<file path="config.mk">
export PLATFORM = ihp-sg13g2
export DESIGN_NAME = multdiv_unit
export DESIGN_NICKNAME = d
export VERILOG_FILES = /design/src/rtl/multdiv_pkg.sv /design/src/rtl/multdiv_step.sv /design/src/rtl/multdiv_unit.sv
export SDC_FILE = /design/constraint.sdc
export NUM_CORES = 1
export LEC_CHECK = 0
export ABC_AREA = 0
export BUFFER_PORTS_ARGS = -buffer_cell sg13g2_buf_4
export CORE_MARGIN = 25
export CORE_UTILIZATION = 65
export DETAILED_ROUTE_END_ITERATION = 8
export MAX_ROUTING_LAYER = Metal4
export PLACE_DENSITY = 0.94
export SLEW_MARGIN = 5
export SYNTH_ARGS = -nofsm -noshare
export SYNTH_HDL_FRONTEND = slang
export SYNTH_SLANG_ARGS = --single-unit
</file>
<file path="constraint.sdc">
create_clock -name clock -period 7.2 [get_ports clock]
set_clock_uncertainty 0.15 [all_clocks]
set_input_delay 1.44 -clock clock [delete_from_list [all_inputs] [get_ports clock]]
set_output_delay 1.44 -clock clock [all_outputs]
set_load 0.03 [all_outputs]
</file>
<file path="src/rtl/multdiv_pkg.sv">
// Shared types and constants for the iterative signed multiply/divide unit.
// Constants track the default datapath width.
package multdiv_pkg;

    localparam int WIDTH_DEF = 32;
    localparam int ITER_LAST = WIDTH_DEF - 1;
    localparam logic [WIDTH_DEF-1:0] INT_MIN = 32'h8000_0000;

    typedef enum logic [1:0] {
        IDLE = 2'd0,
        MULT = 2'd1,
        DIV  = 2'd2,
        DONE = 2'd3
    } state_t;

endpackage

</file>
<file path="src/rtl/multdiv_step.sv">
// One iteration of the shared datapath: shift-add for multiply,
// trial-subtract/restore for divide. Purely combinational.
module multdiv_step
    import multdiv_pkg::*;
#(
    parameter int WIDTH = WIDTH_DEF
) (
    input  logic               mode_div,
    input  logic [2*WIDTH-1:0] acc_i,
    input  logic [2*WIDTH-1:0] opa_i,
    input  logic [WIDTH:0]     opb_i,
    output logic [2*WIDTH-1:0] acc_o,
    output logic [2*WIDTH-1:0] opa_o,
    output logic [WIDTH:0]     opb_o
);

    logic [WIDTH:0]   rem_shift;
    logic [WIDTH+1:0] trial;
    logic             q_bit;

    always_comb begin
        // Divide: acc holds the partial remainder, opa the dividend that
        // turns into the quotient as bits are shifted in from the right.
        rem_shift = {acc_i[WIDTH-1:0], opa_i[WIDTH-1]};
        trial     = {1'b0, rem_shift} - {1'b0, opb_i};
        q_bit     = ~trial[WIDTH+1];

        acc_o = acc_i;
        opa_o = opa_i;
        opb_o = opb_i;

        if (mode_div) begin
            acc_o = {{(WIDTH-1){1'b0}}, (q_bit ? trial[WIDTH:0] : rem_shift)};
            opa_o = {{WIDTH{1'b0}}, opa_i[WIDTH-2:0], q_bit};
        end else begin
            // Multiply: multiplicand walks left, multiplier walks right.
            if (opb_i[0]) begin
                acc_o = acc_i + opa_i;
            end
            opa_o = {opa_i[2*WIDTH-2:0], 1'b0};
            opb_o = {1'b0, opb_i[WIDTH:1]};
        end
    end

endmodule

</file>
<file path="src/rtl/multdiv_unit.sv">
// Iterative signed multiply/divide unit: WIDTH iterations per operation,
// registered outputs and a one-cycle result-ready pulse.
module multdiv_unit
    import multdiv_pkg::*;
#(
    parameter int WIDTH = WIDTH_DEF,
    parameter int CNT_W = 6
) (
    input  logic             clock,
    input  logic             reset,
    input  logic [WIDTH-1:0] data_operandA,
    input  logic [WIDTH-1:0] data_operandB,
    input  logic             ctrl_MULT,
    input  logic             ctrl_DIV,
    output logic [WIDTH-1:0] data_result,
    output logic             data_exception,
    output logic             data_resultRDY
);

    localparam logic [CNT_W-1:0] LAST_CNT = CNT_W'(ITER_LAST);

    function automatic logic [WIDTH:0] magnitude(input logic [WIDTH-1:0] v);
        logic [WIDTH-1:0] neg_v;
        neg_v = {WIDTH{1'b0}} - v;
        return v[WIDTH-1] ? {1'b0, neg_v} : {1'b0, v};
    endfunction

    state_t             state_q, state_d;
    logic [CNT_W-1:0]   cnt_q, cnt_d;
    logic [2*WIDTH-1:0] acc_q, acc_d;
    logic [2*WIDTH-1:0] opa_q, opa_d;
    logic [WIDTH:0]     opb_q, opb_d;
    logic               neg_q, neg_d;
    logic [WIDTH-1:0]   result_q, result_d;
    logic               exc_q, exc_d;
    logic               rdy_q, rdy_d;

    logic [2*WIDTH-1:0] step_acc, step_opa;
    logic [WIDTH:0]     step_opb;
    logic               start;
    logic [2*WIDTH-1:0] prod_s;
    logic [WIDTH-1:0]   q_mag, q_s;
    logic               mult_exc, div_exc;

    multdiv_step #(.WIDTH(WIDTH)) u_step (
        .mode_div (state_q == DIV),
        .acc_i    (acc_q),
        .opa_i    (opa_q),
        .opb_i    (opb_q),
        .acc_o    (step_acc),
        .opa_o    (step_opa),
        .opb_o    (step_opb)
    );

    // Both pulses high at once is not a valid request and is ignored.
    assign start = ctrl_MULT ^ ctrl_DIV;

    // Sign fix-up on the values the final iteration produces.
    always_comb begin
        prod_s   = neg_q ? ({(2*WIDTH){1'b0}} - step_acc) : step_acc;
        mult_exc = !((&prod_s[2*WIDTH-1:WIDTH-1]) || !(|prod_s[2*WIDTH-1:WIDTH-1]));
        q_mag    = step_opa[WIDTH-1:0];
        q_s      = neg_q ? ({WIDTH{1'b0}} - q_mag) : q_mag;
        // Only INT_MIN / -1 yields a positive quotient of 2^(WIDTH-1).
        div_exc  = !neg_q && (q_mag == INT_MIN);
    end

    always_comb begin
        state_d  = state_q;
        cnt_d    = cnt_q;
        acc_d    = acc_q;
        opa_d    = opa_q;
        opb_d    = opb_q;
        neg_d    = neg_q;
        result_d = result_q;
        exc_d    = exc_q;
        rdy_d    = 1'b0;

        if (start) begin
            state_d  = ctrl_MULT ? MULT : DIV;
            cnt_d    = '0;
            acc_d    = '0;
            opa_d    = {{(WIDTH-1){1'b0}}, magnitude(data_operandA)};
            opb_d    = magnitude(data_operandB);
            neg_d    = data_operandA[WIDTH-1] ^ data_operandB[WIDTH-1];
            result_d = '0;
            exc_d    = 1'b0;
        end else begin
            case (state_q)
                MULT, DIV: begin
                    if (state_q == DIV && opb_q == '0) begin
                        state_d  = DONE;
                        result_d = '0;
                        exc_d    = 1'b1;
                        rdy_d    = 1'b1;
                    end else begin
                        acc_d = step_acc;
                        opa_d = step_opa;
                        opb_d = step_opb;
                        cnt_d = cnt_q + CNT_W'(1);
                        if (cnt_q == LAST_CNT) begin
                            state_d  = DONE;
                            rdy_d    = 1'b1;
                            result_d = (state_q == MULT) ? prod_s[WIDTH-1:0] : q_s;
                            exc_d    = (state_q == MULT) ? mult_exc : div_exc;
                        end
                    end
                end
                DONE:    state_d = IDLE;
                default: state_d = IDLE;
            endcase
        end
    end

    always_ff @(posedge clock or posedge reset) begin
        if (reset) begin
            state_q  <= IDLE;
            cnt_q    <= '0;
            acc_q    <= '0;
            opa_q    <= '0;
            opb_q    <= '0;
            neg_q    <= 1'b0;
            result_q <= '0;
            exc_q    <= 1'b0;
            rdy_q    <= 1'b0;
        end else begin
            state_q  <= state_d;
            cnt_q    <= cnt_d;
            acc_q    <= acc_d;
            opa_q    <= opa_d;
            opb_q    <= opb_d;
            neg_q    <= neg_d;
            result_q <= result_d;
            exc_q    <= exc_d;
            rdy_q    <= rdy_d;
        end
    end

    assign data_result    = result_q;
    assign data_exception = exc_q;
    assign data_resultRDY = rdy_q;

endmodule

</file>
======== Yosys cells after proc, flatten, opt, wreduce, memory -nomap -nowiden ========
Cells that the tools add are included.
storage, ports and cells
  register bits ........................... 204
  bits of input ports ..................... 68
operators by class
  add/subtract/negate cells ............... 7
  equality and inequality tests ........... 7
  mux-type cells .......................... 40
  bitwise gates (word level) .............. 3
  reduce and logical (&&, ||, !) cells .... 15
operators by type and width
  operator                                             count
  two-way mux 64 bit                                   10
  two-way mux 32 bit                                   8
  two-way mux 33 bit                                   5
  subtractor 1 x 32 -> 32 bit, first input constant    3
  adder 64 bit                                         1
  subtractor 1 x 64 -> 64 bit, first input constant    1
  subtractor 33 x 33 -> 34 bit                         1
  zero test 33 bit                                     1
  AND reduction 33 bit                                 1
  OR reduction 33 bit                                  1
  equality test 32 bit, second input constant          1
  two-way mux 6 bit                                    3
  two-way mux 2 bit                                    5
  two-way mux 1 bit                                    9
  adder 6 x 1 -> 6 bit, second input constant          1
  equality test 6 x 5 -> 1 bit, second input constant  1
  inequality test 2 bit, second input constant         2
  inequality test 4 bit, second input constant         1
  AND reduction 2 bit                                  2
  zero test 1 bit                                      3
  AND reduction 3 bit                                  1
  nonzero test 3 bit                                   1
  equality test 2 x 1 -> 1 bit, second input constant  1
  equality test 2 bit, second input constant           1
  other kinds (6)                                      8

======== Logic depth before layout (Yosys ltp) ========
Gate-level depths: netlist of the first run.
  depth after elaboration ................. 14
  mapped depth ............................ 31
  mapped depth without buffers ............ 19

======== Hierarchy ========
Synthesis of the first run repeated with hierarchy kept, for this count alone.
second synthesis, totals
  cells, all modules ...................... 2,850
  area total of the unflattened synthesis .. 35,717.0 um2
by module, submodules not included
  module        times used  cells an instance  area each (um2)  seq. area each (um2)
  multdiv_unit  1           1,490              22,434.4         9,993.7
  multdiv_step  1           1,360              13,282.6         0.0

======== Worst setup path before layout of the first run ========
No wires, ideal clock.
  kind .................................... input port to flip-flop
  from .................................... input data_operandB[1]
  to ...................................... register opb_q[30]
  library setup time ...................... 0.123 ns
  arrival ................................. 4.122 ns
  data required time ...................... 6.927 ns
  path slack .............................. 2.805 ns
  stages on the path ...................... 26
  path through ............................ buf_2 -> nor4_2 -> nand3_1 -> buf_2 -> or4_1 -> buf_1 -> or3_1 -> buf_1 -> or3_1 -> or2_1 -> buf_1 -> nor3_1 -> nor2b_1 -> nand2b_1 -> or3_1 -> buf_1 -> or3_1 -> buf_1 -> nor3_1 -> nand2b_1 -> nor3_1 -> nand2b_1 -> nor3_1 -> nor2_1 -> xnor2_1 -> a21oi_1
on the way
  cells in the longest elaborated chain, start to end .. 3
ends and longest elaborated chain
  element                      RTL line             RTL
  start, declared              multdiv_unit.sv:12   input logic [WIDTH-1:0] data_operandB,
  subtractor 1 x 32 -> 32 bit  multdiv_unit.sv:24   neg_v = {WIDTH{1'b0}} - v;
  two-way mux 32 bit           multdiv_unit.sv:25   return v[WIDTH-1] ? {1'b0, neg_v} : {1'b0, v};
  two-way mux 33 bit           multdiv_unit.sv:79   if (start) begin
  end signal, assigned         multdiv_unit.sv:131  opb_q <= opb_d;
  end, declared                multdiv_unit.sv:32   logic [WIDTH:0] opb_q, opb_d;
No other way between the ends.
A chain may end at the register's enable or synchronous reset.

======== Worst setup path in the final report of the first run ========
  from .................................... register acc_q[4]
  to ...................................... register exc_q, in the netlist data_exception
on the way
  cells in the longest elaborated chain, start to end .. 14
ends and longest elaborated chain
  element                                                              RTL line                                RTL
  start, declared                                                      multdiv_unit.sv:30                      logic [2*WIDTH-1:0] acc_q, acc_d;
  start signal, assigned                                               multdiv_unit.sv:119                     acc_q <= '0;
  start signal, assigned                                               multdiv_unit.sv:129                     acc_q <= acc_d;
  adder 64 bit / subtractor 33 x 33 -> 34 bit (equally long branches)  multdiv_step.sv:38, multdiv_step.sv:25
  two-way mux 64 bit / two-way mux 33 bit (equally long branches)      multdiv_step.sv:37, multdiv_step.sv:33
  two-way mux 64 bit                                                   multdiv_step.sv:32                      if (mode_div) begin
  subtractor 1 x 64 -> 64 bit                                          multdiv_unit.sv:60                      prod_s = neg_q ? ({(2*WIDTH){1'b0}} - step_acc) : step_acc;
  two-way mux 64 bit                                                   multdiv_unit.sv:60
  OR reduction 33 bit                                                  multdiv_unit.sv:61                      mult_exc = !((&prod_s[2*WIDTH-1:WIDTH-1]) || !(|prod_s[2*WIDTH-1:WIDTH-1]));
  zero test 1 bit                                                      multdiv_unit.sv:61
  logical OR 1 bit                                                     multdiv_unit.sv:61
  zero test 1 bit                                                      multdiv_unit.sv:61
  two-way mux 1 bit (*)                                                multdiv_unit.sv:105                     exc_d = (state_q == MULT) ? mult_exc : div_exc;
  two-way mux 1 bit (*)                                                multdiv_unit.sv:101                     if (cnt_q == LAST_CNT) begin
  two-way mux 1 bit (*)                                                multdiv_unit.sv:91                      if (state_q == DIV && opb_q == '0) begin
  two-way mux 1 bit (*)                                                multdiv_unit.sv:89                      case (state_q)
  two-way mux 1 bit (*)                                                multdiv_unit.sv:79
  end signal, assigned                                                 multdiv_unit.sv:124                     exc_q <= 1'b0;
  end signal, assigned                                                 multdiv_unit.sv:134                     exc_q <= exc_d;
  end, declared                                                        multdiv_unit.sv:35                      logic exc_q, exc_d;
Every way passes the cells marked *; elsewhere a longest branch is shown, timed or not. The select of a mux whose other input is x is not followed.

==> results of run 1 <==
## cells in the mapped netlist, drive strengths merged
cell | number | area [sq um]
or2 | 77 | 700
or4 | 28 | 406
buf | 482 | 4700
nor3 | 126 | 1190
nand2 | 346 | 2520
and2 | 76 | 689
dfrbpq | 203 | 9940
and3 | 30 | 381
nor4 | 72 | 925
a21o | 62 | 787
nand4 | 70 | 762
nand2b | 101 | 927
or3 | 35 | 446
nand3 | 112 | 1020
and4 | 24 | 350
inv | 140 | 773
a22oi | 86 | 933
nor2b | 56 | 519
nand3b | 35 | 445
a21oi | 336 | 3080
a221oi | 70 | 1020
o21ai | 260 | 2360
mux2 | 54 | 980
xor2 | 93 | 1350
xnor2 | 184 | 2670
nor2 | 477 | 3490
## area by class of cell
class / instances / area (sq um)
clock buffers: 34 / 1430
inverters: 140 / 773
repair buffers: 412 / 3720
multi-input cells: 2810 / 27900
flip-flops and latches: 203 / 9940
fillers: 3259 / 21500
## cells by family after synthesis
logic type	Yosys count	share of synthesized area
XOR/XNOR	277	0.0927
flip-flops	203	0.229
AND/OR/NAND/NOR	1665	0.341
AO/OA/AOI/OAI	814	0.188
buffers and inverters	622	0.126
multiplexers	54	0.0226
## critical path: stages, from the launching register on
cell and delay, ns:
dfrbpq_1 0.22, nand2b_2 0.14, a221oi_1 0.33, or3_2 0.21
nand2_2 0.05, a221oi_1 0.20, buf_1 0.24, nor2_2 0.17
nor3_2 0.19, buf_1 0.21, buf_1 0.21, or4_1 0.15
nand4_1 0.24, nor3_2 0.15, nand4_1 0.28, nor4_2 0.31
buf_1 0.20, nand4_1 0.35, o21ai_1 0.21, xnor2_1 0.15
nor4_1 0.24, and4_1 0.22, a221oi_1 0.07, a21o_1 0.12
## worst min path at each step
stage                           end  cells after the start
detailed placement  data_result[13]                      2
global placement    data_result[29]                      2
floorplan                  cnt_q[5]                      2
finish              data_result[21]                      2
global route        data_result[16]                      2
CTS                 data_result[21]                      2
## layer usage
| metal | routed length, microns | part of all wire | global-route usage | vias to the layer above |
|---|---|---|---|---|
| Metal1 | - | - | - | 12329 |
| Metal2 | 45800 | 0.44 | 0.348 | 11899 |
| Metal3 | 44200 | 0.42 | 0.210 | 2086 |
| Metal4 | 14400 | 0.14 | 0.0195 | 0 |
| Metal5 | 0 | 0 | - | - |
## power breakdown
part           switching, mW  total (mW)  internal, mW
Combinational           1.20        1.87         0.667
Clock                  0.369        1.00         0.632
Sequential             0.125        1.79          1.66
Total                   1.69        4.66          2.96
## cells in the final DEF, fill, tap and decap left out, types with 13 or more instances in the layout
master	count
or2_1	76
and3_1	29
nand2_1	343
o21ai_1	260
a221oi_1	70
nor2_1	469
nor4_2	13
buf_4	101
inv_1	134
nor3_1	119
buf_1	311
xnor2_1	184
a21oi_1	331
nor4_1	59
nand3_1	112
xor2_1	93
buf_16	29
mux2_1	54
dfrbpq_1	203
or4_1	28
nand4_1	70
nor2b_1	53
nand2b_1	99
or3_1	34
nand3b_1	35
and4_1	23
a22oi_1	86
and2_1	76
a21o_1	62
## metrics by stage
stage	area (sq um)	utilization	total power, mW	setup slack (ns)	std cells
2_1_floorplan	43400	-	3.29	1.96	3635
3_3_place_gp	42400	0.649	3.53	2.47	3565
3_5_place_dp	42400	0.649	3.58	2.31	3565
4_1_cts	43800	0.671	4.58	2.23	3599
5_1_grt	43800	0.671	4.84	1.77	3599
6_report	43800	0.671	4.66	2.05	3599
## state kept, by name (all words and copies together), names as in the netlist
name,cells
acc_q,64
cnt_q,6
data_exception,1
data_result,32
data_resultRDY,1
neg_q,1
opa_q,64
opb_q,32
state_q,2
==> key figures, run 1 <==
Clock tree
  – TritonCTS clock tree: done
  – CTS max path bufs: 3
  – Worst-Skew Late Latency: 0.32 ns
  – Hold Buf Count CTS: 0
  – Reg clk slew, reported paths: approximately 0.03 ns
  – Postcts setup bufs: 0
  – Sink Count: 203
  – Post-CTS Resized: 0
  – H-tree depth: 2
  – CTS root buffer: buf_8
  – CTS buffer count: 31

Timing
  – Top achievable clock speed: 0.194 GHz
  – Pins over their fanout limit: 0
  – Max-slew violations: 0
  – Sum of negative setup slack: 0 ns
  – Final setup viols: 0
  – Final Hold Fails: 0
  – Worst slew pin tran: 0.748 ns
  – Worst hold slack: between 0.1 and 0.15 ns
  – Final worst path period need: 5.15 ns
  – Tcrit/Tclk final: 0.715
  – Max_slew headroom: 0.702
  – RSZ-0062 raised after global routing: no

Floorplan
  – Die area: 95,000 sq um
  – # Taps: 0
  – Core area: 65,300 sq um
  – Initial Util: 0.664
  – # IOs: 102
  – Row Count: 67
  – Die Y: 308 microns
  – Die W: 308 microns

Final layout
  – Area grow syn2layout: 1.06%
  – Share of layout cells above drive strength 1: 0.0517
  – Antenna cell count: 0
  – Final #Nets: 3,666

Power and ir drop
  – P_leak: 1590 nW
  – Pwr/cell area: 106 nW/um^2
  – Max VDD drop: 0.00275 V

Detailed routing
  – Total number of vias: 26,314
  – Detailed Route Iter0 Violations: 3,009
  – Drt wl/cell: about 29 microns
  – Initial DRT Pass Iterations: 6
  – Final ANT Viol Nets: 0
  – Total detailed-routing wirelength: 104,000 microns
  – DRC: 0
  – Mean number of vias per cell: between 7 and 8

Worst hold path
  – Hold Crit Class: reg2reg
  – HP Start: data_result[21]

Synthesis
  – Post-synth cell types: 42
  – Ys Warns: 1
  – Syn_nets: 3,703
  – Post-synthesis cell count: around 3,600
  – Post-Syn Area per Cell: approximately 12 sq um
  – Post-Synthesis Cell Area: around 43,000 sq um
  – Seq cells post-synth: 203
  – Sequential fraction of the synthesis area: 0.229

Setup path
  – Worst setup startpoint: acc_q[4]
  – R2r worst-path depth: 23
  – Worst r2r src: acc_q[4]
  – CP startpoint kind: flip-flop
  – Flop2flop setup slack: 2.05 ns
  – Max Fanout on Critical Path: 8
  – Worst setup EP type: flip-flop
  – R2R Path End: data_exception
  – CP required: 7.26 ns
  – CP endpoint: data_exception
  – Critical path arrival: 5.20 ns
  – Crit Path Class: reg2reg

Place
  – DP HPWL: about 83,000 microns
  – IO buf count: around 100
  – Routability cong.: 0.742

Status
  – Status: finished clean

GRT
  – Vias in the first global route: 23,920
  – Congestion Overflow GR: 0
  – Largest net degree at the start of global routing: 9
  – GRT Overall Usage: 0.194
  – Initial antenna violation count: 0
  – Global-route wire length before repair: around 160,000 microns

Flow run
  – Max-capacitance violation count: 0
No activity file was read; power rests on OpenSTA's default activity.
==> run 2, diff against run 1 <==
CORE_UTILIZATION = 59   (was 65)
PLACE_DENSITY = 0.9   (was 0.94)
clock period = 4.3 ns   (was 7.2 ns; I/O delays follow)
==> key figures, run 2 (same netlist as run 1, synthesis figures left out) <==
Status
  – Status: finished clean (unchanged)

Detailed routing
  – Mean number of vias per cell: 7.19 (was 7.31)
  – Total number of vias: 26,747 (was 26,314)
  – Metal4 wire len: 14,900 microns (was 14,400 microns)
  – DRC: 0 (unchanged)
  – Final ANT Viol Nets: 0 (unchanged)
  – Detailed Route Iter0 Violations: 2,785 (was 3,009)
  – Drt wl/cell: 28.9 microns (was 29.0 microns)
  – WL Metal2: 47,800 microns (was 45,800 microns)
  – Initial DRT Pass Iterations: 5 (was 6)
  – Total detailed-routing wirelength: 107,000 microns (was 104,000 microns)
  – Metal3 WL post-DR: 44,600 microns (was 44,200 microns)

Power and ir drop
  – Clock share of power: 0.207 (was 0.215)
  – Flop pwr share: 0.378 (was 0.384)
  – Max VDD drop: 0.00635 V (was 0.00275 V)
  – Sw Pwr: 2.90 mW (was 1.69 mW)
  – Pwr/cell area: 177 nW/um^2 (was 106 nW/um^2)
  – Net Sw Frac: 0.366 (was 0.364)
  – Final Power: 7.92 mW (was 4.66 mW)
  – Gate power share: 0.415 (was 0.401)
  – Internal power: 5.02 mW (was 2.96 mW)
  – P_leak: 1970 nW (was 1590 nW)

Clock tree
  – Reg clk slew, reported paths: 0.03 ns (about the same)
  – Sink Count: 203 (unchanged)
  – CTS max path bufs: 3 (unchanged)
  – CTS buffer count: 31 (unchanged)
  – Hold Buf Count CTS: 0 (unchanged)
  – H-tree depth: 2 (unchanged)
  – TritonCTS clock tree: done (unchanged)
  – Worst-Skew Late Latency: 0.33 ns (was 0.32 ns)
  – CTS root buffer: buf_8 (unchanged)

Setup path
  – CP required: 4.34 ns (was 7.26 ns)
  – CP startpoint kind: flip-flop (unchanged)
  – Crit Path Class: reg2reg (unchanged)
  – Worst setup EP type: flip-flop (unchanged)
  – CP cell instances: buf_1, a22oi_1, o21ai_1, buf_1, a22oi_1, nand2b_1, buf_1, and4_2, nor4_2, or2_1, a221oi_1, xor2_1, nor2_1, or3_1, nor4_2, buf_2, nand4_1, buf_1, o21ai_1, xnor2_1, inv_1, or4_1, or4_1, a21o_1 (was nand2b_2, a221oi_1, or3_2, nand2_2, a221oi_1, buf_1, nor2_2, nor3_2, buf_1, buf_1, or4_1, nand4_1, nor3_2, nand4_1, nor4_2, buf_1, nand4_1, o21ai_1, xnor2_1, nor4_1, and4_1, a221oi_1, a21o_1)
  – Worst path bufs/invs: 6 (was 4)
  – Slowest CP cell: dfrbpq_1 (was nand4_1)
  – Crit. path cell count: 24 (was 23)
  – Crit path largest cell delay: 0.27 ns (was 0.35 ns)
  – R2r worst-path depth: 24 (was 23)
  – Max Fanout on Critical Path: 7 (was 8)
  – Critical path's top delay family: simple AND/OR/NAND/NOR gates (unchanged)
  – Cell mode on critical path: buf_1 (unchanged)
  – Critical path arrival: 4.25 ns (was 5.20 ns)

Worst hold path
  – Worst Hold Depth: 2 (unchanged)
  – Hold Crit Class: reg2reg (unchanged)

GRT
  – Vias in the first global route: 24,455 (was 23,920)
  – GRT Overall Usage: 0.182 (was 0.194)
  – Largest net degree at the start of global routing: 9 (unchanged)
  – Initial antenna violation count: 0 (unchanged)
  – Congestion Overflow GR: 0 (unchanged)
  – Global-route wire length before repair: 164,000 microns (was 161,000 microns)

Floorplan
  – # Taps: 0 (unchanged)
  – Core area: 72,500 sq um (was 65,300 sq um)
  – Die Y: 321 microns (was 308 microns)
  – Die W: 321 microns (was 308 microns)
  – # IOs: 102 (unchanged)
  – Initial Util: 0.598 (was 0.664)
  – Die area: 103,000 sq um (was 95,000 sq um)
  – Row Count: 71 (was 67)

Place
  – IO buf count: 101 (unchanged)
  – DP HPWL: 86,600 microns (was 82,800 microns)
  – Placed insts: 3,643 (was 3,565)
  – Routability cong.: 0.739 (was 0.742)

Final layout
  – Commonest non-fill, non-tap cells in the layout: nor2_1 (469), buf_1 (403), nand2_1 (342), a21oi_1 (328), o21ai_1 (260) (was nor2_1 (469), nand2_1 (343), a21oi_1 (331), buf_1 (311), o21ai_1 (260))
  – Core Util, Final: 0.618 (was 0.671)
  – Final #Nets: 3,785 (was 3,666)
  – Commonest non-fill, non-tap cell in the layout: nor2_1 (unchanged)
  – Fin cells: 3,719 (was 3,599)
  – Largest registers: acc_q: 64 flops, opa_q: 64 flops (unchanged)
  – Share of layout cells above drive strength 1: 0.0600 (was 0.0517)
  – Area grow syn2layout: 3.31% (was 1.06%)
  – Antenna cell count: 0 (unchanged)

Timing
  – Final setup viols: 0 (unchanged)
  – Sum of negative setup slack: 0 ns (unchanged)
  – Max_slew headroom: 0.690 (was 0.702)
  – Top achievable clock speed: 0.238 GHz (was 0.194 GHz)
  – Pins over their fanout limit: 0 (unchanged)
  – Tcrit/Tclk final: 0.978 (was 0.715)
  – Final worst path period need: 4.20 ns (was 5.15 ns)
  – Final Hold Fails: 0 (unchanged)
  – Max-slew violations: 0 (unchanged)
  – Worst slew pin tran: 0.778 ns (was 0.748 ns)

Flow run
  – Max-capacitance violation count: 0 (unchanged)
run 2: repair_timing:
item                       4_1_cts  5_1_grt
pin swaps                        1       21
setup buffers                    2       39
gates resized for setup          0       15
setup endpoints to repair        1        3
run 2: cell type report:
class / count / area (sq um)
Timing Repair Buffer: 531 / 4690
Clock inverter: 2 / 16.3
Multi-Input combinational cell: 2810 / 28000
Fill cell: 3879 / 27700
Clock buffer: 33 / 1390
Inverter: 140 / 775
Sequential cell: 203 / 9950
run 2: power by group through the flow:
stage	clock, mW	sequential (mW)	combinational, mW
global placement	0	3.00	3.03
floorplan	0	2.84	2.64
detailed placement	0	3.00	3.09
finish	1.64	2.99	3.29
CTS	1.63	2.98	3.12
global route	1.70	3.01	3.53
run 2: final timing paths:
kind	startpoint	to	slack (ns)
min reg2reg	data_result[22]	data_result[22]	0.14
max in group asynchronous	reset	opa_q[35]	2.28
max	acc_q[7]	data_exception	0.1
max reg2reg	acc_q[7]	data_exception	0.1
min in group asynchronous	reset	data_result[5]	0.66
min	data_result[22]	data_result[22]	0.14
run 2: tightest hold or removal path, delay by kind of cell, from the launching register on:
family             cells  cell delay (ns)
AOI/OAI and AO/OA      1             0.04
DFF                    1             0.18
and+or+nand+nor        1             0.04
run 2: layer usage:
layer	global-route usage	share of wire	vias to the layer above
Metal3	0.194	0.42	1968
Metal2	0.325	0.45	12215
Metal1	-	-	12564
Metal4	0.0231	0.14	0
Metal5	-	0	-
run 2: metrics by stage:
stage          hold WS [ns]  instance area (sq um)  setup slack [ns]
3_3_place_gp          0.125                  43000            0.0639
2_1_floorplan         0.136                  43400             0.485
6_report              0.136                  44800            0.0957
5_1_grt               0.152                  44800           -0.0428
4_1_cts               0.139                  44400            0.0180
3_5_place_dp          0.130                  43000            0.0169
==> run 3, diff against run 2 <==
BUFFER_PORTS_ARGS = -buffer_cell sg13g2_buf_2   (was -buffer_cell sg13g2_buf_4)
CORE_UTILIZATION = 65   (was 59)
PLACE_DENSITY = 0.94   (was 0.9)
clock period = 5.1 ns   (was 4.3 ns; I/O delays follow)
==> key figures, run 3 (same netlist as run 1, synthesis figures left out) <==
Worst hold path
  – Worst Hold Depth: 2 (unchanged)
  – WHS Endpoint: data_result[1] (was data_result[22])
  – HP Start: data_result[1] (was data_result[22])
  – Hold Crit Class: reg2reg (unchanged)

Detailed routing
  – DRC: 0 (unchanged)
  – Mean number of vias per cell: 7.24 (was 7.19)
  – Final ANT Viol Nets: 0 (unchanged)
  – Drt wl/cell: 28.5 microns (was 28.9 microns)
  – Detailed Route Iter0 Violations: 2,760 (was 2,785)
  – Initial DRT Pass Iterations: 6 (was 5)
  – Total detailed-routing wirelength: 103,000 microns (was 107,000 microns)
  – Total number of vias: 26,107 (was 26,747)

Setup path
  – Slowest CP cell: nand4_1 (was dfrbpq_1)
  – Worst setup startpoint: opb_q[17] (was acc_q[7])
  – R2r worst-path depth: 20 (was 24)
  – Worst r2r src: opb_q[17] (was acc_q[7])
  – Crit Path Class: reg2reg (unchanged)
  – Critical path arrival: 4.92 ns (was 4.25 ns)
  – R2R Path End: data_exception (unchanged)
  – Flop2flop setup slack: 0.24 ns (was 0.1 ns)
  – Crit path largest cell delay: 0.46 ns (was 0.27 ns)
  – Worst path bufs/invs: 3 (was 6)
  – Worst setup EP type: flip-flop (unchanged)
  – CP cell instances: xor2_1, or3_1, nor4_2, nand3_1, or2_2, nand3_1, buf_1, buf_1, and4_1, nor3_1, nor3_2, nand4_1, nor4_2, nand4_1, o21ai_1, xnor2_1, inv_1, or4_1, or4_1, a21o_1 (was buf_1, a22oi_1, o21ai_1, buf_1, a22oi_1, nand2b_1, buf_1, and4_2, nor4_2, or2_1, a221oi_1, xor2_1, nor2_1, or3_1, nor4_2, buf_2, nand4_1, buf_1, o21ai_1, xnor2_1, inv_1, or4_1, or4_1, a21o_1)
  – Critical path's top delay family: simple AND/OR/NAND/NOR gates (unchanged)
  – Max Fanout on Critical Path: 8 (was 7)
  – CP required: 5.16 ns (was 4.34 ns)
  – CP startpoint kind: flip-flop (unchanged)

Final layout
  – Share of layout cells above drive strength 1: 0.0521 (was 0.0600)
  – Commonest non-fill, non-tap cells in the layout: nor2_1 (469), nand2_1 (343), a21oi_1 (331), buf_1 (318), o21ai_1 (260) (was nor2_1 (469), buf_1 (403), nand2_1 (342), a21oi_1 (328), o21ai_1 (260))
  – Fill cell count: 3,305 (was 3,879)
  – Final instance area: 43,300 sq um (was 44,800 sq um)
  – Final #Nets: 3,675 (was 3,785)
  – Antenna cell count: 0 (unchanged)
  – Core Util, Final: 0.664 (was 0.618)
  – Largest registers: acc_q: 64 flops, opa_q: 64 flops (unchanged)
  – Area grow syn2layout: -0.0460% (was 3.31%)
  – Commonest non-fill, non-tap cell in the layout: nor2_1 (unchanged)

Timing
  – Final worst path period need: 4.86 ns (was 4.20 ns)
  – Tcrit/Tclk final: 0.954 (was 0.978)
  – Top achievable clock speed: 0.206 GHz (was 0.238 GHz)
  – Final setup viols: 0 (unchanged)
  – Max_slew headroom: 0.741 (was 0.690)
  – Max-slew violations: 0 (unchanged)
  – RSZ-0062 raised after global routing: no
  – Final Hold Fails: 0 (unchanged)
  – Worst slew pin tran: 0.650 ns (was 0.778 ns)
  – Pins over their fanout limit: 0 (unchanged)
  – Sum of negative setup slack: 0 ns (unchanged)

Power and ir drop
  – P_leak: 1600 nW (was 1970 nW)
  – Max VDD drop: 0.00424 V (was 0.00635 V)
  – Pwr/cell area: 151 nW/um^2 (was 177 nW/um^2)
  – Final Power: 6.56 mW (was 7.92 mW)

GRT
  – Vias in the first global route: 24,148 (was 24,455)
  – Initial antenna violation count: 0 (unchanged)
  – Largest net degree at the start of global routing: 9 (unchanged)
  – Global-route wire length before repair: 160,000 microns (was 164,000 microns)
  – GRT Overall Usage: 0.191 (was 0.182)
  – Congestion Overflow GR: 0 (unchanged)

Floorplan
  – Core area: 65,300 sq um (was 72,500 sq um)
  – Die area: 95,000 sq um (was 103,000 sq um)
  – Row Count: 67 (was 71)
  – Die W: 308 microns (was 321 microns)
  – Die Y: 308 microns (was 321 microns)
  – # Taps: 0 (unchanged)
  – Initial Util: 0.664 (was 0.598)
  – # IOs: 102 (unchanged)

Clock tree
  – Sink Count: 203 (unchanged)
  – Hold Buf Count CTS: 0 (unchanged)
  – Reg clk slew, reported paths: 0.03 ns (about the same)
  – Post-CTS Resized: 0 (unchanged)
  – CTS max path bufs: 3 (unchanged)
  – Worst-Skew Late Latency: 0.33 ns (about the same)
  – CTS root buffer: buf_8 (unchanged)
  – Postcts setup bufs: 0 (was 2)
  – H-tree depth: 2 (unchanged)
  – TritonCTS clock tree: done (unchanged)
  – CTS buffer count: 31 (unchanged)

Place
  – DP HPWL: 83,000 microns (was 86,600 microns)
  – Post-DP Area: 41,900 sq um (was 43,000 sq um)
  – Routability cong.: 0.732 (was 0.739)
  – IO buf count: 101 (unchanged)

Flow run
  – Max-capacitance violation count: 0 (unchanged)

Status
  – Status: finished clean (unchanged)
==> run 3: cell count changes in the layout (fill, tap and decap cells not counted), moves of 2 or more <==
| cell | change |
|---|---|
| buf_1 | -85 |
| buf_8 | -2 |
| buf_4 | -105 |
| a21oi_2 | -3 |
| buf_2 | +82 |
| a21oi_1 | +3 |
==> run 3: routing by layer <==
metal   routed length [microns]  global-route usage  vias up
Metal1                        -                   -    12350
Metal5                        0                   -        -
Metal2                    45400               0.339    11820
Metal4                    13800              0.0219        0
Metal3                    43600               0.208     1937
==> run 3: worst max-delay path by stage <==
stage,to,slack [ns],cells after the start
2_1_floorplan,acc_q[0],0.28,1
3_3_place_gp,data_exception,0.60,21
3_5_place_dp,data_exception,0.50,21
4_1_cts,data_exception,0.45,21
5_1_grt,data_exception,0.02,22
6_report,data_exception,0.24,20
==> run 3: metrics by stage <==
step	setup slack, ns	hold WS [ns]	std cells
floorplan	0.282	0.136	3635
detailed placement	0.501	0.127	3574
finish	0.237	0.139	3608
global route	0.0207	0.155	3608
global placement	0.600	0.123	3574
CTS	0.449	0.137	3608
==> run 3: where the power goes <==
| group | switching [mW] | internal [mW] |
|---|---|---|
| registers | 0.179 | 2.35 |
| logic | 1.69 | 0.938 |
| clock network | 0.514 | 0.893 |
| total | 2.38 | 4.18 |
==> run 3: area by class of cell <==
type / instances / area (sq um) / share of cell area
Sequential cell: 203 / 9940 / 0.229
Multi-Input combinational cell: 2810 / 27900 / 0.645
Clock buffer: 34 / 1430 / 0.0331
Inverter: 140 / 773 / 0.0178
Timing Repair Buffer: 421 / 3240 / 0.0748
==> run 3: tightest hold or removal path: cells and delay by family (launching register included) <==
kind	cells	cell delay, ns
compound gates	1	0.04
flops	1	0.17
simple gates	1	0.04
